--- config.mk ---
export PLATFORM = ihp-sg13g2
export DESIGN_NAME = ctrl_seq_flat
export DESIGN_NICKNAME = d
export VERILOG_FILES = /design/src/rtl/ctrl_seq.sv /design/src/rtl/ctrl_seq_if.sv /design/src/flat_wrapper.sv
export SDC_FILE = /design/constraint.sdc
export NUM_CORES = 1
export LEC_CHECK = 0
export ABC_AREA = 1
export BUFFER_PORTS_ARGS = -buffer_cell sg13g2_buf_2
export CAP_MARGIN = 20
export CORE_AREA = 20 20 209 212
export DETAILED_ROUTE_END_ITERATION = 10
export DIE_AREA = 0 0 229 232
export PLACE_DENSITY = 0.86
export SYNTH_ARGS = -nofsm -noshare
export SYNTH_HDL_FRONTEND = slang
export SYNTH_SLANG_ARGS = --single-unit
--- constraint.sdc ---
create_clock -name i_clk -period 1.87 [get_ports i_clk]
set_clock_uncertainty 0.05 [all_clocks]
set_input_delay 0.374 -clock i_clk [delete_from_list [all_inputs] [get_ports i_clk]]
set_output_delay 0.374 -clock i_clk [all_outputs]
set_load 0.01 [all_outputs]
--- src/rtl/ctrl_seq.sv ---
// Shared encodings plus the multi-cycle control sequencer:
// IDLE -> EXEC -> (MEM) -> WB, with sticky HALT and FAULT.
package ctrl_seq_pkg;
   localparam logic [3:0] OP_MOV  = 4'd0;
   localparam logic [3:0] OP_ADD  = 4'd1;
   localparam logic [3:0] OP_SUB  = 4'd2;
   localparam logic [3:0] OP_ASR  = 4'd3;
   localparam logic [3:0] OP_ASL  = 4'd4;
   localparam logic [3:0] OP_OR   = 4'd5;
   localparam logic [3:0] OP_AND  = 4'd6;
   localparam logic [3:0] OP_XOR  = 4'd7;
   localparam logic [3:0] OP_LSL  = 4'd8;
   localparam logic [3:0] OP_LSR  = 4'd9;
   localparam logic [3:0] OP_CND  = 4'd10;
   localparam logic [3:0] OP_SPEC = 4'd11;
   localparam logic [3:0] OP_LD   = 4'd12;
   localparam logic [3:0] OP_LDA  = 4'd13;
   localparam logic [3:0] OP_ST   = 4'd14;
   localparam logic [3:0] OP_CBR  = 4'd15;

   localparam logic [3:0] ALU_NOP = 4'd0;
   localparam logic [3:0] ALU_MOV = 4'd1;
   localparam logic [3:0] ALU_ADD = 4'd2;
   localparam logic [3:0] ALU_SUB = 4'd3;
   localparam logic [3:0] ALU_ASR = 4'd4;
   localparam logic [3:0] ALU_ASL = 4'd5;
   localparam logic [3:0] ALU_OR  = 4'd6;
   localparam logic [3:0] ALU_AND = 4'd7;
   localparam logic [3:0] ALU_XOR = 4'd8;
   localparam logic [3:0] ALU_LSL = 4'd9;
   localparam logic [3:0] ALU_LSR = 4'd10;
   localparam logic [3:0] ALU_CND = 4'd11;

   localparam logic [1:0] RAM_NONE  = 2'd0;
   localparam logic [1:0] RAM_READ  = 2'd1;
   localparam logic [1:0] RAM_WRITE = 2'd2;

   localparam logic [1:0] WB_NONE = 2'd0;
   localparam logic [1:0] WB_ALU  = 2'd1;
   localparam logic [1:0] WB_RAM  = 2'd2;
   localparam logic [1:0] WB_PC   = 2'd3;

   typedef enum logic [2:0] {
      S_IDLE  = 3'd0,
      S_EXEC  = 3'd1,
      S_MEM   = 3'd2,
      S_WB    = 3'd3,
      S_HALT  = 3'd4,
      S_FAULT = 3'd5
   } state_t;
endpackage

module ctrl_seq
   import ctrl_seq_pkg::*;
#(
   parameter int DW      = 32,
   parameter int RW      = 5,
   parameter int IW      = 16,
   parameter int PC_STEP = 4,
   parameter int TIMEOUT = 16
) (
   input logic         i_clk,
   input logic         i_rst,
   ctrl_seq_if.master  bus
);
   localparam int CW = (TIMEOUT > 2) ? $clog2(TIMEOUT) : 1;
   localparam logic [CW-1:0] CNT_LAST = CW'(TIMEOUT - 1);

   state_t        state;
   logic [CW-1:0] cnt;
   logic [3:0]    op_q;
   logic [RW-1:0] reg0_q, reg1_q;
   logic [DW-1:0] v0_q, v1_q, pc_q;

   logic [3:0]    alu_q;
   logic          req_q;
   logic [1:0]    ract_q;
   logic [DW-1:0] raddr_q;
   logic          wb_en_q;
   logic [RW-1:0] wb_reg_q;
   logic [1:0]    wb_type_q;
   logic          jump_q;
   logic [DW-1:0] pcj_q;
   logic          fault_q;

   logic          is_ld, is_lda, is_st, is_cbr, is_mem;
   logic [3:0]    alu_sel;
   logic [1:0]    wb_sel;
   logic [RW-1:0] wbreg_sel;
   logic          jump_sel;
   logic [DW-1:0] pcj_sel;
   logic [DW-1:0] raddr_sel;
   logic          run_ok, ready;

   always_comb begin
      is_ld  = (op_q == OP_LD);
      is_lda = (op_q == OP_LDA);
      is_st  = (op_q == OP_ST);
      is_cbr = (op_q == OP_CBR);
      is_mem = is_ld | is_lda | is_st;
      case (op_q)
         OP_MOV:  alu_sel = ALU_MOV;
         OP_ADD:  alu_sel = ALU_ADD;
         OP_SUB:  alu_sel = ALU_SUB;
         OP_ASR:  alu_sel = ALU_ASR;
         OP_ASL:  alu_sel = ALU_ASL;
         OP_OR:   alu_sel = ALU_OR;
         OP_AND:  alu_sel = ALU_AND;
         OP_XOR:  alu_sel = ALU_XOR;
         OP_LSL:  alu_sel = ALU_LSL;
         OP_LSR:  alu_sel = ALU_LSR;
         OP_CND:  alu_sel = ALU_CND;
         default: alu_sel = ALU_NOP;
      endcase
      // Loads and branches take precedence over the NOP -> no-writeback rule
      if (is_ld || is_lda)         wb_sel = WB_RAM;
      else if (is_cbr)             wb_sel = WB_PC;
      else if (alu_sel == ALU_NOP) wb_sel = WB_NONE;
      else                         wb_sel = WB_ALU;
      wbreg_sel = is_cbr ? reg0_q : reg1_q;
      jump_sel  = (is_cbr && v0_q != '0) || is_lda;
      pcj_sel   = is_lda ? (pc_q + DW'(PC_STEP)) : v1_q;
      unique case (1'b1)
         is_ld:   raddr_sel = v0_q;
         is_lda:  raddr_sel = pc_q;
         default: raddr_sel = v1_q;
      endcase
   end

   assign run_ok = bus.i_run & ~i_rst;
   assign ready  = (state == S_IDLE) & run_ok;

   always_ff @(posedge i_clk) begin
      if (i_rst) begin
         state     <= S_IDLE;
         cnt       <= '0;
         op_q      <= '0;
         reg0_q    <= '0;
         reg1_q    <= '0;
         v0_q      <= '0;
         v1_q      <= '0;
         pc_q      <= '0;
         alu_q     <= '0;
         req_q     <= 1'b0;
         ract_q    <= RAM_NONE;
         raddr_q   <= '0;
         wb_en_q   <= 1'b0;
         wb_reg_q  <= '0;
         wb_type_q <= WB_NONE;
         jump_q    <= 1'b0;
         pcj_q     <= '0;
         fault_q   <= 1'b0;
      end else begin
         wb_en_q <= 1'b0;
         jump_q  <= 1'b0;
         unique case (state)
            S_IDLE: begin
               if (bus.i_ir_valid && ready) begin
                  op_q   <= bus.i_inst;
                  reg0_q <= bus.i_reg0;
                  reg1_q <= bus.i_reg1;
                  v0_q   <= bus.i_val_reg0;
                  v1_q   <= bus.i_val_reg1;
                  pc_q   <= bus.i_pc_inc;
                  state  <= (bus.i_ir == '0) ? S_HALT : S_EXEC;
               end
            end
            S_EXEC: begin
               if (is_mem) begin
                  state   <= S_MEM;
                  cnt     <= '0;
                  req_q   <= 1'b1;
                  ract_q  <= is_st ? RAM_WRITE : RAM_READ;
                  raddr_q <= raddr_sel;
               end else begin
                  state     <= S_WB;
                  alu_q     <= alu_sel;
                  wb_type_q <= wb_sel;
                  wb_reg_q  <= wbreg_sel;
                  wb_en_q   <= (wb_sel != WB_NONE);
                  jump_q    <= jump_sel;
                  pcj_q     <= pcj_sel;
               end
            end
            S_MEM: begin
               // Ack is checked first so it wins over a same-cycle timeout
               if (bus.i_ram_ack) begin
                  req_q  <= 1'b0;
                  ract_q <= RAM_NONE;
                  if (is_st) begin
                     state <= S_IDLE;
                  end else begin
                     state     <= S_WB;
                     alu_q     <= alu_sel;
                     wb_type_q <= wb_sel;
                     wb_reg_q  <= wbreg_sel;
                     wb_en_q   <= (wb_sel != WB_NONE);
                     jump_q    <= jump_sel;
                     pcj_q     <= pcj_sel;
                  end
               end else if (cnt == CNT_LAST) begin
                  state   <= S_FAULT;
                  req_q   <= 1'b0;
                  ract_q  <= RAM_NONE;
                  fault_q <= 1'b1;
               end else begin
                  cnt <= cnt + 1'b1;
               end
            end
            S_WB:    state <= S_IDLE;
            S_HALT:  state <= S_HALT;
            S_FAULT: state <= S_FAULT;
            default: state <= S_IDLE;
         endcase
      end
   end

   assign bus.o_ir_ready   = ready;
   assign bus.o_alu_action = alu_q;
   assign bus.o_ram_req    = req_q;
   assign bus.o_ram_action = ract_q;
   assign bus.o_ram_addr   = raddr_q;
   assign bus.o_wb_en      = wb_en_q;
   assign bus.o_wb_reg     = wb_reg_q;
   assign bus.o_wb_type    = wb_type_q;
   assign bus.o_do_jump    = jump_q;
   assign bus.o_pc_jump    = pcj_q;
   assign bus.o_fault      = fault_q;
   assign bus.o_state      = state;
   assign bus.o_run        = (state == S_IDLE) ? run_ok :
                             (state == S_EXEC) || (state == S_MEM) ||
                             (state == S_WB);
endmodule

--- src/rtl/ctrl_seq_if.sv ---
// Instruction, RAM, writeback and status bundle for ctrl_seq.
// master = sequencer side, slave = fetch/datapath side.
interface ctrl_seq_if #(
   parameter int DW = 32,
   parameter int RW = 5,
   parameter int IW = 16
);
   logic          i_run;
   logic          i_ir_valid;
   logic          o_ir_ready;
   logic [IW-1:0] i_ir;
   logic [3:0]    i_inst;
   logic [RW-1:0] i_reg0;
   logic [RW-1:0] i_reg1;
   logic [DW-1:0] i_val_reg0;
   logic [DW-1:0] i_val_reg1;
   logic [DW-1:0] i_pc_inc;
   logic [3:0]    o_alu_action;
   logic          o_ram_req;
   logic [1:0]    o_ram_action;
   logic [DW-1:0] o_ram_addr;
   logic          i_ram_ack;
   logic          o_wb_en;
   logic [RW-1:0] o_wb_reg;
   logic [1:0]    o_wb_type;
   logic          o_do_jump;
   logic [DW-1:0] o_pc_jump;
   logic          o_run;
   logic          o_fault;
   logic [2:0]    o_state;

   modport master (
      input  i_run, i_ir_valid, i_ir, i_inst,
      input  i_reg0, i_reg1, i_val_reg0, i_val_reg1,
      input  i_pc_inc, i_ram_ack,
      output o_ir_ready, o_alu_action, o_ram_req,
      output o_ram_action, o_ram_addr, o_wb_en,
      output o_wb_reg, o_wb_type, o_do_jump,
      output o_pc_jump, o_run, o_fault, o_state
   );

   modport slave (
      output i_run, i_ir_valid, i_ir, i_inst,
      output i_reg0, i_reg1, i_val_reg0, i_val_reg1,
      output i_pc_inc, i_ram_ack,
      input  o_ir_ready, o_alu_action, o_ram_req,
      input  o_ram_action, o_ram_addr, o_wb_en,
      input  o_wb_reg, o_wb_type, o_do_jump,
      input  o_pc_jump, o_run, o_fault, o_state
   );
endinterface

--- src/flat_wrapper.sv ---
// flat-port wrapper written by rule: the top's interface ports become plain ports
module ctrl_seq_flat import ctrl_seq_pkg::*;
#(
   parameter int DW      = 32,
   parameter int RW      = 5,
   parameter int IW      = 16,
   parameter int PC_STEP = 4,
   parameter int TIMEOUT = 16
)
  (i_clk, i_rst, bus_i_run, bus_i_ir_valid, bus_i_ir, bus_i_inst, bus_i_reg0, bus_i_reg1, bus_i_val_reg0, bus_i_val_reg1, bus_i_pc_inc, bus_i_ram_ack, bus_o_ir_ready, bus_o_alu_action, bus_o_ram_req, bus_o_ram_action, bus_o_ram_addr, bus_o_wb_en, bus_o_wb_reg, bus_o_wb_type, bus_o_do_jump, bus_o_pc_jump, bus_o_run, bus_o_fault, bus_o_state);
  ctrl_seq_if #(.DW(DW), .RW(RW), .IW(IW)) bus_i ();
  input logic i_clk;
  input logic i_rst;
  input wire logic [$bits(bus_i.i_run)-1:0] bus_i_run;
  input wire logic [$bits(bus_i.i_ir_valid)-1:0] bus_i_ir_valid;
  input wire logic [$bits(bus_i.i_ir)-1:0] bus_i_ir;
  input wire logic [$bits(bus_i.i_inst)-1:0] bus_i_inst;
  input wire logic [$bits(bus_i.i_reg0)-1:0] bus_i_reg0;
  input wire logic [$bits(bus_i.i_reg1)-1:0] bus_i_reg1;
  input wire logic [$bits(bus_i.i_val_reg0)-1:0] bus_i_val_reg0;
  input wire logic [$bits(bus_i.i_val_reg1)-1:0] bus_i_val_reg1;
  input wire logic [$bits(bus_i.i_pc_inc)-1:0] bus_i_pc_inc;
  input wire logic [$bits(bus_i.i_ram_ack)-1:0] bus_i_ram_ack;
  output wire logic [$bits(bus_i.o_ir_ready)-1:0] bus_o_ir_ready;
  output wire logic [$bits(bus_i.o_alu_action)-1:0] bus_o_alu_action;
  output wire logic [$bits(bus_i.o_ram_req)-1:0] bus_o_ram_req;
  output wire logic [$bits(bus_i.o_ram_action)-1:0] bus_o_ram_action;
  output wire logic [$bits(bus_i.o_ram_addr)-1:0] bus_o_ram_addr;
  output wire logic [$bits(bus_i.o_wb_en)-1:0] bus_o_wb_en;
  output wire logic [$bits(bus_i.o_wb_reg)-1:0] bus_o_wb_reg;
  output wire logic [$bits(bus_i.o_wb_type)-1:0] bus_o_wb_type;
  output wire logic [$bits(bus_i.o_do_jump)-1:0] bus_o_do_jump;
  output wire logic [$bits(bus_i.o_pc_jump)-1:0] bus_o_pc_jump;
  output wire logic [$bits(bus_i.o_run)-1:0] bus_o_run;
  output wire logic [$bits(bus_i.o_fault)-1:0] bus_o_fault;
  output wire logic [$bits(bus_i.o_state)-1:0] bus_o_state;
  assign bus_i.i_run = bus_i_run;
  assign bus_i.i_ir_valid = bus_i_ir_valid;
  assign bus_i.i_ir = bus_i_ir;
  assign bus_i.i_inst = bus_i_inst;
  assign bus_i.i_reg0 = bus_i_reg0;
  assign bus_i.i_reg1 = bus_i_reg1;
  assign bus_i.i_val_reg0 = bus_i_val_reg0;
  assign bus_i.i_val_reg1 = bus_i_val_reg1;
  assign bus_i.i_pc_inc = bus_i_pc_inc;
  assign bus_i.i_ram_ack = bus_i_ram_ack;
  assign bus_o_ir_ready = bus_i.o_ir_ready;
  assign bus_o_alu_action = bus_i.o_alu_action;
  assign bus_o_ram_req = bus_i.o_ram_req;
  assign bus_o_ram_action = bus_i.o_ram_action;
  assign bus_o_ram_addr = bus_i.o_ram_addr;
  assign bus_o_wb_en = bus_i.o_wb_en;
  assign bus_o_wb_reg = bus_i.o_wb_reg;
  assign bus_o_wb_type = bus_i.o_wb_type;
  assign bus_o_do_jump = bus_i.o_do_jump;
  assign bus_o_pc_jump = bus_i.o_pc_jump;
  assign bus_o_run = bus_i.o_run;
  assign bus_o_fault = bus_i.o_fault;
  assign bus_o_state = bus_i.o_state;
  ctrl_seq #(.DW(DW), .RW(RW), .IW(IW), .PC_STEP(PC_STEP), .TIMEOUT(TIMEOUT)) u_core (.i_clk(i_clk), .i_rst(i_rst), .bus(bus_i));
endmodule
--- ihp-sg13g2_excerpts/config.mk ---
# Excerpt of ihp-sg13g2/config.mk
# A value set with ?= is a default, which the design's own settings replace.
export DONT_USE_CELLS += \
sg13g2_lgcp_1 \
sg13g2_sighold \
sg13g2_slgcp_1 \
sg13g2_dfrbp_2
export IO_PLACER_V ?= Metal2
export IO_PLACER_H ?= Metal3
export MIN_ROUTING_LAYER    ?= Metal2
export MAX_ROUTING_LAYER    ?= Metal5
--- ihp-sg13g2_excerpts/tech.lef ---
# Excerpt of ihp-sg13g2/lef/sg13g2_tech.lef
LAYER Metal2
  TYPE ROUTING ;
  DIRECTION VERTICAL ;
  PITCH 0.48 ;
  WIDTH 0.20 ;
END Metal2
LAYER Metal3
  TYPE ROUTING ;
  DIRECTION HORIZONTAL ;
  PITCH 0.42 ;
  WIDTH 0.20 ;
END Metal3
LAYER Metal4
  TYPE ROUTING ;
  DIRECTION VERTICAL ;
  PITCH 0.48 ;
  WIDTH 0.20 ;
END Metal4
LAYER Metal5
  TYPE ROUTING ;
  DIRECTION HORIZONTAL ;
  PITCH 0.42 ;
  WIDTH 0.20 ;
END Metal5
# Excerpt of ihp-sg13g2/lef/sg13g2_stdcell.lef
SITE CoreSite
  CLASS CORE ;
  SIZE 0.48 BY 3.78 ;
END CoreSite
--- ihp-sg13g2_excerpts/setRC.tcl ---
# Excerpt of ihp-sg13g2/setRC.tcl
# kohm/um and pF/um, for estimates until the routed wires are extracted.
set_layer_rc -layer Metal2 -resistance 2.53519E-03 -capacitance 1.69121E-04
set_layer_rc -layer Metal3 -resistance 1.54329E-03 -capacitance 1.82832E-04
set_layer_rc -layer Metal4 -resistance 6.31424E-04 -capacitance 1.66454E-04
set_layer_rc -layer Metal5 -resistance 6.84051E-04 -capacitance 8.57431E-05
set_wire_rc -signal -resistance 2.07259E-03 -capacitance 1.73072E-04
set_wire_rc -clock -resistance 2.48603E-03 -capacitance 1.44812E-04
--- ihp-sg13g2_excerpts/cells.lib ---
/* Parts of the Liberty data used for synthesis and timing (excerpt, values as in the source). It
   holds, for a selection of cell families, the type with the most total area after synthesis of run
   1. It also covers part of the worst setup path after synthesis of run 1. Some of that path's arcs
   have their delay table, with only the index points near the path's slews and loads. Of an arc's
   conditions, only those that set its delay on the path are kept. Further tables are examples, with
   their first few index points only. Other cells, attributes and tables are omitted. */
/* ihp-sg13g2/lib/sg13g2_stdcell_typ_1p20V_25C.lib */
library (sg13g2_stdcell_typ_1p20V_25C) {
  delay_model : table_lookup;
  capacitive_load_unit (1,pf);
  leakage_power_unit : "1pW";
  time_unit : "1ns";
  voltage_unit : "1V";
  nom_temperature : 25;
  nom_voltage : 1.2;
  operating_conditions (sg13g2_stdcell_typ_1p20V_25C) {
    process : 1;
    temperature : 25;
    voltage : 1.2;
  }
  power_lut_template (POWER_7x7ds1) {
    variable_1 : input_transition_time;
    variable_2 : total_output_net_capacitance;
  }
  lu_table_template (TIMING_DELAY_7x7ds1) {
    variable_1 : input_net_transition;
    variable_2 : total_output_net_capacitance;
  }
  power_lut_template (passive_POWER_7x1ds1) {
    variable_1 : input_transition_time;
  }
  cell (sg13g2_a21oi_1) {
    area : 9.072;
    cell_leakage_power : 114.477;
    pin (Y) {
      direction : "output";
      function : "!((A1*A2)+B1)";
      timing () {
        related_pin : "A1";
        timing_sense : negative_unate;
        timing_type : combinational;
        cell_rise (TIMING_DELAY_7x7ds1) {
          index_1 ("0.0186, 0.0966, 0.174");
          index_2 ("0.001, 0.0234, 0.039");
          values ( \
            "0.0469102, 0.178703, 0.268736", \
            "0.0726478, 0.211162, 0.301619", \
            "0.0867366, 0.238452, 0.33006" \
          );
        }
      }
      internal_power () {
        related_pin : "B1";
        rise_power (POWER_7x7ds1) {
          index_1 ("0.0186, 0.0966");
          index_2 ("0.001, 0.0234");
          values ( \
            "0.00220478, 0.00264468", \
            "0.00214634, 0.00240001" \
          );
        }
      }
    }
    pin (A1) {
      direction : "input";
      capacitance : 0.00301392;
      rise_capacitance : 0.00298592;
      fall_capacitance : 0.00304192;
    }
    pin (A2) {
      direction : "input";
      capacitance : 0.00304949;
      rise_capacitance : 0.00309582;
      fall_capacitance : 0.00300316;
    }
    pin (B1) {
      direction : "input";
      capacitance : 0.00287829;
      rise_capacitance : 0.0029488;
      fall_capacitance : 0.00280779;
    }
  }
  cell (sg13g2_dfrbpq_1) {
    area : 48.9888;
    cell_leakage_power : 510.516;
    pin (Q) {
      direction : "output";
      function : "IQ";
      timing () {
        related_pin : "CLK";
        timing_sense : non_unate;
        timing_type : rising_edge;
        cell_rise (TIMING_DELAY_7x7ds1) {
          index_1 ("0.0186, 0.0966");
          index_2 ("0.001, 0.0234");
          values ( \
            "0.156312, 0.221556", \
            "0.193883, 0.259702" \
          );
        }
      }
    }
    pin (CLK) {
      direction : "input";
      capacitance : 0.00276968;
      rise_capacitance : 0.00296935;
      fall_capacitance : 0.00253673;
      internal_power () {
        rise_power (passive_POWER_7x1ds1) {
          index_1 ("0.0186, 0.0966, 0.174");
          values ( \
            "0.0110468, 0.0106605, 0.0106869" \
          );
        }
      }
    }
    pin (D) {
      direction : "input";
      capacitance : 0.00141962;
      rise_capacitance : 0.00140953;
      fall_capacitance : 0.00142972;
    }
    pin (RESET_B) {
      direction : "input";
      capacitance : 0.00508666;
      rise_capacitance : 0.00509659;
      fall_capacitance : 0.00507838;
    }
    ff (IQ,IQN) {
      clear : "RESET_B'";
      clocked_on : "CLK";
      next_state : "D";
    }
  }
  cell (sg13g2_inv_1) {
    area : 5.4432;
    cell_leakage_power : 63.0032;
    pin (Y) {
      direction : "output";
      function : "!(A)";
    }
    pin (A) {
      direction : "input";
      capacitance : 0.00286745;
      rise_capacitance : 0.0029192;
      fall_capacitance : 0.00281571;
    }
  }
  cell (sg13g2_nand3_1) {
    area : 9.072;
    pin (Y) {
      direction : "output";
      function : "!(A*B*C)";
      timing () {
        related_pin : "A";
        timing_sense : negative_unate;
        timing_type : combinational;
        cell_fall (TIMING_DELAY_7x7ds1) {
          index_1 ("0.0186, 0.0966, 0.174");
          index_2 ("0.001, 0.0234");
          values ( \
            "0.0439296, 0.180243", \
            "0.0694206, 0.217081", \
            "0.0856332, 0.252329" \
          );
        }
      }
    }
    pin (A) {
      direction : "input";
      capacitance : 0.00287977;
      rise_capacitance : 0.00291574;
      fall_capacitance : 0.0028438;
    }
    pin (B) {
      direction : "input";
      capacitance : 0.00300949;
      rise_capacitance : 0.00311491;
      fall_capacitance : 0.00290407;
    }
    pin (C) {
      direction : "input";
      capacitance : 0.00297917;
      rise_capacitance : 0.00310025;
      fall_capacitance : 0.00285809;
    }
  }
  cell (sg13g2_o21ai_1) {
    area : 9.072;
    cell_leakage_power : 126.64;
    pin (Y) {
      direction : "output";
      function : "!((A1+A2)*B1)";
    }
    pin (A1) {
      direction : "input";
      capacitance : 0.00337155;
      rise_capacitance : 0.00346418;
      fall_capacitance : 0.00327892;
    }
    pin (A2) {
      direction : "input";
      capacitance : 0.0033406;
      rise_capacitance : 0.00352754;
      fall_capacitance : 0.00315366;
    }
    pin (B1) {
      direction : "input";
      capacitance : 0.00320963;
      rise_capacitance : 0.00329962;
      fall_capacitance : 0.00311964;
    }
  }
  cell (sg13g2_xnor2_1) {
    area : 14.5152;
    pin (Y) {
      direction : "output";
      function : "!(A^B)";
      timing () {
        related_pin : "B";
        timing_sense : positive_unate;
        timing_type : combinational;
        when : "A";
        cell_fall (TIMING_DELAY_7x7ds1) {
          index_1 ("0.0186, 0.0966, 0.174");
          index_2 ("0.001, 0.0234, 0.039");
          values ( \
            "0.0719399, 0.16319, 0.226812", \
            "0.103958, 0.197621, 0.261463", \
            "0.124748, 0.219568, 0.283388" \
          );
        }
      }
    }
    pin (A) {
      direction : "input";
      capacitance : 0.00562179;
      rise_capacitance : 0.00565498;
      fall_capacitance : 0.0055886;
    }
    pin (B) {
      direction : "input";
      capacitance : 0.00508831;
      rise_capacitance : 0.00510961;
      fall_capacitance : 0.00506701;
    }
  }
}
* The excerpt's cells in the synthesized netlist of run 1
Cells by type:
- dfrbpq_1 | number 202, total area 9895.7 sq um
- a21oi_1 | number 201, total area 1823.5 sq um
- o21ai_1 | number 195, total area 1769.0 sq um
- inv_1 | number 154, total area 838.3 sq um
- nand3_1 | number 61, total area 553.4 sq um
- xnor2_1 | number 3, total area 43.5 sq um
- types not in the excerpt (19) | number 292, total area 2563.3 sq um
- all cells | number 1108, total area 17486.8 sq um

* Cell delays on the worst setup path before layout of run 1
No wires, ideal clock.
Launch: kind register to register, clock arrival at the launching flip-flop 0.0000 ns
Arcs:
- dfrbpq_1 | pins CLK -> Q, transitions rise -> rise, slew at the input 0.0000 ns, fanout 4, output load 0.0152 pF, arc delay 0.1885 ns
- nand2_2 | pins B -> Y, transitions rise -> fall, slew at the input 0.0714 ns, fanout 4, output load 0.0142 pF, arc delay 0.0810 ns
- nor3_2 | pins C -> Y, transitions fall -> rise, slew at the input 0.0614 ns, fanout 3, output load 0.0088 pF, arc delay 0.0951 ns
- nand4_1 | pins A -> Y, transitions rise -> fall, slew at the input 0.0970 ns, fanout 4, output load 0.0140 pF, arc delay 0.1914 ns
- nor3_2 | pins C -> Y, transitions fall -> rise, slew at the input 0.1914 ns, fanout 2, output load 0.0058 pF, arc delay 0.1106 ns
- nand4_1 | pins A -> Y, transitions rise -> fall, slew at the input 0.0983 ns, fanout 1, output load 0.0036 pF, arc delay 0.1049 ns
- buf_4 | pins A -> X, transitions fall -> fall, slew at the input 0.0882 ns, fanout 5, output load 0.0190 pF, arc delay 0.1084 ns
- nor3_2 | pins C -> Y, transitions fall -> rise, slew at the input 0.0316 ns, fanout 2, output load 0.0058 pF, arc delay 0.0721 ns
- nand4_1 | pins A -> Y, transitions rise -> fall, slew at the input 0.0752 ns, fanout 1, output load 0.0036 pF, arc delay 0.0970 ns
- buf_4 | pins A -> X, transitions fall -> fall, slew at the input 0.0850 ns, fanout 5, output load 0.0193 pF, arc delay 0.1071 ns
- nor3_2 | pins C -> Y, transitions fall -> rise, slew at the input 0.0318 ns, fanout 4, output load 0.0123 pF, arc delay 0.1015 ns
- nand3_1 | pins A -> Y, transitions rise -> fall, slew at the input 0.1136 ns, fanout 3, output load 0.0111 pF, arc delay 0.1412 ns
- inv_1 | pins A -> Y, transitions fall -> rise, slew at the input 0.1254 ns, fanout 2, output load 0.0092 pF, arc delay 0.0788 ns
- nand2_2 | pins A -> Y, transitions rise -> fall, slew at the input 0.0641 ns, fanout 4, output load 0.0138 pF, arc delay 0.0715 ns
- xnor2_1 | pins B -> Y, transitions fall -> fall, slew at the input 0.0598 ns, fanout 1, output load 0.0028 pF, arc delay 0.0965 ns
- nand2_1 | pins A -> Y, transitions fall -> rise, slew at the input 0.0429 ns, fanout 1, output load 0.0029 pF, arc delay 0.0353 ns
- nand3_1 | pins A -> Y, transitions rise -> fall, slew at the input 0.0275 ns, fanout 1, output load 0.0030 pF, arc delay 0.0594 ns
- a21oi_1 | pins A1 -> Y, transitions fall -> rise, slew at the input 0.0536 ns, fanout 1, output load 0.0014 pF, arc delay 0.0609 ns
End of the path: data arrival time 1.8013 ns, data required time 1.6938 ns, path slack -0.1075 ns

==> results.py, run 1 <==
metrics = {
    "finish": {
        "final_util_pct": 64.3,
        "postLayoutCellArea_sq_um": 22900,
        "final_common_cell": "buf_2",
        "diodes": 0,
        "nNetsFinal": 1763,
        "syn2layout_area_growth_pct": 31.2,
        "fillers": 1751,
        "final_cell_mix": "buf_2, tiehi, a21oi_1",
        "drive_gt1_share_pct": 17.5,
    },
    "setup_path": {
        "cp_data_arrival_time_ns": 2.31,
        "crit_fanout": 5,
        "r2r-end": "u_core.bus.o_pc_jump[29]",
        "reg2reg_depth": 16,
        "regToRegSetupSlack_ns": -0.31,
        "cp-end-kind": "flip-flop",
        "startpoint_type": "flip-flop",
        "path_class": "reg -> reg",
        "r2r-start": "u_core.pc_q[3]",
        "cp_data_required_time_ns": 2.00,
    },
    "timing": {
        "drv_fanout": 0,
        "setup_viol": 12,
        "setup_ws_ns": -0.310,
        "setup_tns_ns": -2.02,
        "fmaxAchievable_mhz": 459,
        "post-route-min-period_ns": 2.18,
        "finalCritPeriodShare_pct": 117,
        "tightest_slew_ns": 0.425,
        "rsz0062_at_grt": "yes",
        "report.final.slew_viol_count": 0,
        "hold_viol_final": 0,
        "slew-limit-headroom_pct": 83.0,
    },
    "routing": {
        "via_count": 9441,
        "drcViolationCount": 0,
        "wl_microns": 44600,
        "viasPerCell": 5.78,
        "first_iter_violations": 608,
        "wl_per_cell_microns": 27.3,
        "ant_nets": 0,
        "dr.pass1.iters": 5,
    },
    "floorplan": {
        "pin_count": 217,
        "die_w_microns": 229,
        "taps": 0,
        "rows": 50,
        "die_area_sq_um": 53100,
        "die_h_microns": 232,
        "initial_core_util_pct": 49.0,
        "core_area_sq_um": 35700,
    },
    "yosys": {
        "synth-xor-area-share_pct": 0.249,
        "yosys_warnings": 1,
        "seq_area_frac_synth_pct": 56.6,
        "netlist_area_sq_um": 17500,
        "synth_seq_cells": 202,
        "synthCells": 1108,
        "synth_comb_area_leader": "compound AO/OA/AOI/OAI gates",
        "synth.distinct_cells": 25,
        "muxShareOfSynthArea_pct": 0,
        "syn_area_per_cell_sq_um": 15.8,
        "synth_compound_area_share_pct": 23.1,
        "yosys.area_share.simple_pct": 11.6,
    },
    "placed_design": {
        "place_congestion": 0.544,
        "place_area_sq_um": 21400,
        "hpwl_microns": 35900,
        "portBuffers": 216,
        "place_ws_ns": -0.203,
    },
    "global_route": {
        "metal2_usage_pct": 26.1,
        "grt_pass1_vias": 9314,
        "antenna_found_initial": 0,
        "overflow": 0,
        "grt_max_degree": 9,
        "grt_usage_pct": 10.8,
        "top_usage_layer": "Metal2",
        "grtUsagemetal4_pct": 0.529,
        "metal3_usage_pct": 17.4,
        "grt_pass1_wl_microns": 66100,
    },
    "clock_network": {
        "cts.path.max_buffers": 3,
        "cts_buffers": 31,
        "clk_latency_ns": 0.30,
        "cts_sinks": 202,
        "holdBufCountCts": 0,
        "cts_tree": "built",
        "htree_levels": 2,
        "cts_root_buffer": "buf_8",
        "path_clk_slew_ns": 0.03,
    },
    "power_and_ir_drop": {
        "fin_total_pwr_w": 0.0126,
        "leakage_nw": 941,
        "powerDensity_nw_per_um2": 549,
        "ir_drop_uv": 20000,
    },
    "outcome": {
        "violations": "setup timing",
        "status": "finished, violations left",
    },
    "hold_path": {
        "hold_path.class": "in -> reg",
        "holdCritStartpoint": "bus_i_pc_inc[1]",
        "whs_endpoint": "u_core.pc_q[1]",
        "min_path_cells": 3,
    },
    "flow_run": {
        "drv_cap": 0,
    },
}
-- final cells by class --
| type | count | area (sq um) | share of cell area (%) |
|---|---|---|---|
| Clock buffer | 34 | 1430 | 6.25 |
| Tie cell | 202 | 1470 | 6.39 |
| Timing Repair Buffer | 372 | 3150 | 13.7 |
| Sequential cell | 202 | 9900 | 43.2 |
| Inverter | 155 | 853 | 3.72 |
| Multi-Input combinational cell | 668 | 6130 | 26.7 |
-- through the flow --
stage / instances / hold WS (ns)
floorplan: 1309 / 0.216
global placement: 1589 / 0.224
detailed placement: 1589 / 0.231
CTS: 1629 / 0.178
global route: 1633 / 0.169
finish: 1633 / 0.198
-- power by group --
group	internal, W	switching, W
Clock	0.00243	0.00127
Sequential	0.00676	0.000280
Combinational	0.000701	0.00113
-- critical path, cell delays in order (launching register included) --
cell and delay (ns):
dfrbpq_2 0.19, nand2_2 0.06, nor3_2 0.10, nand4_1 0.20, nor3_2 0.12, nand4_1 0.23
nor3_2 0.13, nand4_1 0.11, buf_2 0.12, nor3_2 0.08, nand3_1 0.15, nor3_2 0.22
inv_2 0.09, nand2_2 0.04, nand3_1 0.07, nand2b_1 0.07, a21oi_2 0.05
-- what timing repair did --
item	CTS	global route
setup endpoints to repair	7	39
pin swaps	1	6
setup buffers	6	4
gates resized for setup	3	10
-- how the worst max path moves through the flow --
stage | from | endpoint | slack, ns
3_5_place_dp | u_core.pc_q[3] | u_core.bus.o_pc_jump[30] | -0.20
2_1_floorplan | u_core.pc_q[3] | u_core.bus.o_pc_jump[27] | -0.09
3_3_place_gp | u_core.pc_q[3] | u_core.bus.o_pc_jump[29] | -0.1
5_1_grt | u_core.pc_q[3] | u_core.bus.o_pc_jump[27] | -0.40
6_report | u_core.pc_q[3] | u_core.bus.o_pc_jump[29] | -0.31
4_1_cts | u_core.pc_q[3] | u_core.bus.o_pc_jump[27] | -0.14
-- layer usage --
metal	wire (microns)	vias to the layer above
Metal4	2540	2
Metal1	-	4796
Metal2	21800	4268
Metal5	24	-
Metal3	20200	375
-- synthesized netlist by cell type --
cell | n | area, sq um
nand2b_1 | 3 | 27.2
a221oi_1 | 22 | 319
xnor2_1 | 3 | 43.5
nand3_1 | 61 | 553
nor3_2 | 5 | 81.6
a22oi_1 | 11 | 119
and2_1 | 2 | 18.1
dfrbpq_1 | 202 | 9900
buf_4 | 3 | 43.5
tiehi | 1 | 7.26
nor2_1 | 52 | 377
a21oi_1 | 201 | 1820
inv_2 | 1 | 7.26
nand2_2 | 2 | 21.8
nor2b_1 | 9 | 81.6
o21ai_1 | 195 | 1770
nand4_1 | 11 | 120
and3_1 | 2 | 25.4
nand2_1 | 61 | 443
nand3b_1 | 1 | 12.7
inv_1 | 154 | 838
nor4_1 | 13 | 142
buf_8 | 1 | 23.6
nor3_1 | 14 | 127
buf_1 | 78 | 566
-- cell families (layout without fill, tap and decap cells) --
logic type                Yosys count  count (layout)
AOI/OAI and AO/OA                 429             429
xor gates and xnor gates            3               3
buffers and inverters             237             561
DFF                               202             202
other                               1             202
and+or+nand+nor                   236             236
Power figures use the tool's default switching activity.
==> inputs of run 2 (changes only) <==
--- a/config.mk
+++ b/config.mk
@@ -6,12 +6,14 @@
 export NUM_CORES = 1
 export LEC_CHECK = 0
 export ABC_AREA = 1
-export BUFFER_PORTS_ARGS = -buffer_cell sg13g2_buf_2
+export BUFFER_PORTS_ARGS = -buffer_cell sg13g2_buf_4
 export CAP_MARGIN = 20
 export CORE_AREA = 20 20 209 212
 export DETAILED_ROUTE_END_ITERATION = 10
 export DIE_AREA = 0 0 229 232
 export PLACE_DENSITY = 0.86
+export SETUP_SLACK_MARGIN = 0.15
 export SYNTH_ARGS = -nofsm -noshare
 export SYNTH_HDL_FRONTEND = slang
 export SYNTH_SLANG_ARGS = --single-unit
+export TNS_END_PERCENT = 100
==> run 2 against run 1 <==
Against the previous run: the flow still finishes with violations (setup timing); non-clock buffer count up 39; die area stayed put; hold slack got worse by 0.015 ns; cell area rose by 6.8%; critical path depth increased by 5; sequential share of layout area down 2.8 points; combinational power up 15%.
==> results.py, run 2 (same netlist as run 1, synthesis figures left out) <==
metrics = {
    "outcome": {
        "status": "finished, violations left",
        "violations": "setup timing",
    },
    "clock_network": {
        "cts.path.max_buffers": 3,
        "cts_buffers": 31,
        "path_clk_slew_ns": 0.03,
        "cts_root_buffer": "buf_8",
        "cts_tree": "built",
        "clk_latency_ns": 0.30,
        "cts_sinks": 202,
        "htree_levels": 2,
        "holdBufCountCts": 0,
    },
    "setup_path": {
        "worst_path_most_repeated_cell": "buf_1",
        "crit_path_cell_trace": "nand2_2 > nor3_2 > nand4_1 > nor3_2 > nand4_1 > buf_2 > buf_1 > buf_1 > buf_1 > buf_1 > buf_1 > buf_1 > buf_1 > buf_2 > buf_1 > buf_2 > buf_8 > nor2_2 > inv_2 > a221oi_1 > a21oi_1",
        "cp-end-kind": "flip-flop",
        "cp_data_required_time_ns": 2.00,
        "crit_slowest_cell": "nand4_1",
        "crit_fanout": 4,
        "max_stage_delay_ns": 0.20,
        "cp_data_arrival_time_ns": 2.39,
        "path_class": "reg -> reg",
        "startpoint_type": "flip-flop",
    },
    "power_and_ir_drop": {
        "p_sw_share_pct": 21.3,
        "powerDensity_nw_per_um2": 525,
        "combPwrFrac_pct": 16.4,
        "pwr-share-seq_pct": 54.9,
        "ir_drop_uv": 11100,
        "p_int_w": 0.0101,
        "leakage_nw": 883,
        "switching_power_w": 0.00275,
        "clockPowerShare_pct": 28.7,
    },
    "global_route": {
        "grt_pass1_wl_microns": 68600,
        "grt_usage_pct": 11.2,
        "overflow": 0,
        "grt_max_degree": 9,
        "antenna_found_initial": 0,
        "grt_pass1_vias": 9478,
    },
    "floorplan": {
        "taps": 0,
        "die_area_sq_um": 53100,
        "initial_core_util_pct": 49.0,
        "pin_count": 217,
        "core_area_sq_um": 35700,
        "die_w_microns": 229,
        "rows": 50,
        "die_h_microns": 232,
    },
    "routing": {
        "drcViolationCount": 0,
        "first_iter_violations": 719,
        "viasPerCell": 5.87,
        "wl_metal2_microns": 22600,
        "wl_microns": 47000,
        "ant_nets": 0,
        "dr_wl_metal4_microns": 3510,
        "wl_metal3_microns": 20900,
        "via_count": 9812,
        "dr.pass1.iters": 5,
        "wl_per_cell_microns": 28.1,
    },
    "finish": {
        "final_cell_mix": "buf_4, tiehi, a21oi_1, dfrbpq_1, o21ai_1",
        "syn2layout_area_growth_pct": 40.1,
        "final_util_pct": 68.7,
        "nNetsFinal": 1802,
        "postLayoutCellArea_sq_um": 24500,
        "fillers": 1625,
        "final_common_cell": "buf_4",
        "drive_gt1_share_pct": 18.4,
        "diodes": 0,
    },
    "timing": {
        "fmaxAchievable_mhz": 441,
        "tightest_slew_ns": 0.419,
        "setup_tns_ns": -4.39,
        "rsz0062_at_grt": "yes",
        "setup_viol": 19,
        "holdWs_ns": 0.183,
        "report.final.slew_viol_count": 0,
        "slew-limit-headroom_pct": 83.3,
        "drv_fanout": 0,
        "post-route-min-period_ns": 2.27,
        "finalCritPeriodShare_pct": 121,
        "setup_ws_ns": -0.397,
        "hold_viol_final": 0,
    },
    "placed_design": {
        "portBuffers": 216,
        "place_area_sq_um": 22600,
        "hpwl_microns": 36600,
        "place_congestion": 0.549,
        "place_ws_ns": -0.167,
    },
    "flow_run": {
        "drv_cap": 0,
    },
    "hold_path": {
        "hold_path.class": "in -> reg",
    },
}
run 2: changes by cell type in the layout (fill, tap and decap cells not counted), sizes merged:
cell  change
buf      +39
run 2: critical path, delay by kind of cell, from the launching register on:
kind            cells  cell delay (ns)
flops               1             0.19
buf+inv            13             0.97
compound gates      2             0.22
simple gates        6             0.71
run 2: worst paths after layout:
check	from	end	slack [ns]	cells after the start
max	u_core.pc_q[3]	u_core.bus.o_pc_jump[15]	-0.40	21
min	i_rst	u_core.bus.o_ram_action[0]	0.18	2
max reg2reg	u_core.pc_q[3]	u_core.bus.o_pc_jump[15]	-0.40	21
min reg2reg	u_core.alu_sel[1]	u_core.bus.o_alu_action[1]	0.24	2
run 2: repair_timing:
item | in CTS | in global routing
pin swaps | 8 | 9
gates resized for setup | 8 | 32
setup buffers | 29 | 10
endpoints found under the setup margin | 21 | 127
run 2: metrics by stage:
stage | total power (W) | cells
after global placement | 0.00903 | 1598
after floorplan | 0.00799 | 1309
final | 0.0129 | 1672
after CTS | 0.0128 | 1662
after global routing | 0.0133 | 1672
after detailed placement | 0.00911 | 1599
run 2: layout make-up:
| cell class | count | area, sq um | share of cell area (%) |
|---|---|---|---|
| Tie cell | 202 | 1470 | 5.98 |
| Clock buffer | 34 | 1430 | 5.85 |
| Sequential cell | 202 | 9900 | 40.4 |
| Timing Repair Buffer | 411 | 4640 | 19.0 |
| Inverter | 155 | 864 | 3.53 |
| Multi-Input combinational cell | 668 | 6190 | 25.3 |
run 2: metal layers:
layer / global-route usage, % / up-vias / part of all wire (%)
Metal5: 0 / - / 0.023
Metal4: 0.725 / 4 / 7.5
Metal3: 18.1 / 506 / 44
Metal2: 27.0 / 4417 / 48
Metal1: - / 4885 / -
run 2: power groups by stage:
stage | registers [W] | clock network [W] | logic (W)
after floorplan | 0.00706 | 0 | 0.000927
after global placement | 0.00708 | 0 | 0.00196
after detailed placement | 0.00710 | 0 | 0.00201
after CTS | 0.00706 | 0.00371 | 0.00204
after global routing | 0.00711 | 0.00386 | 0.00232
final | 0.00706 | 0.00370 | 0.00211
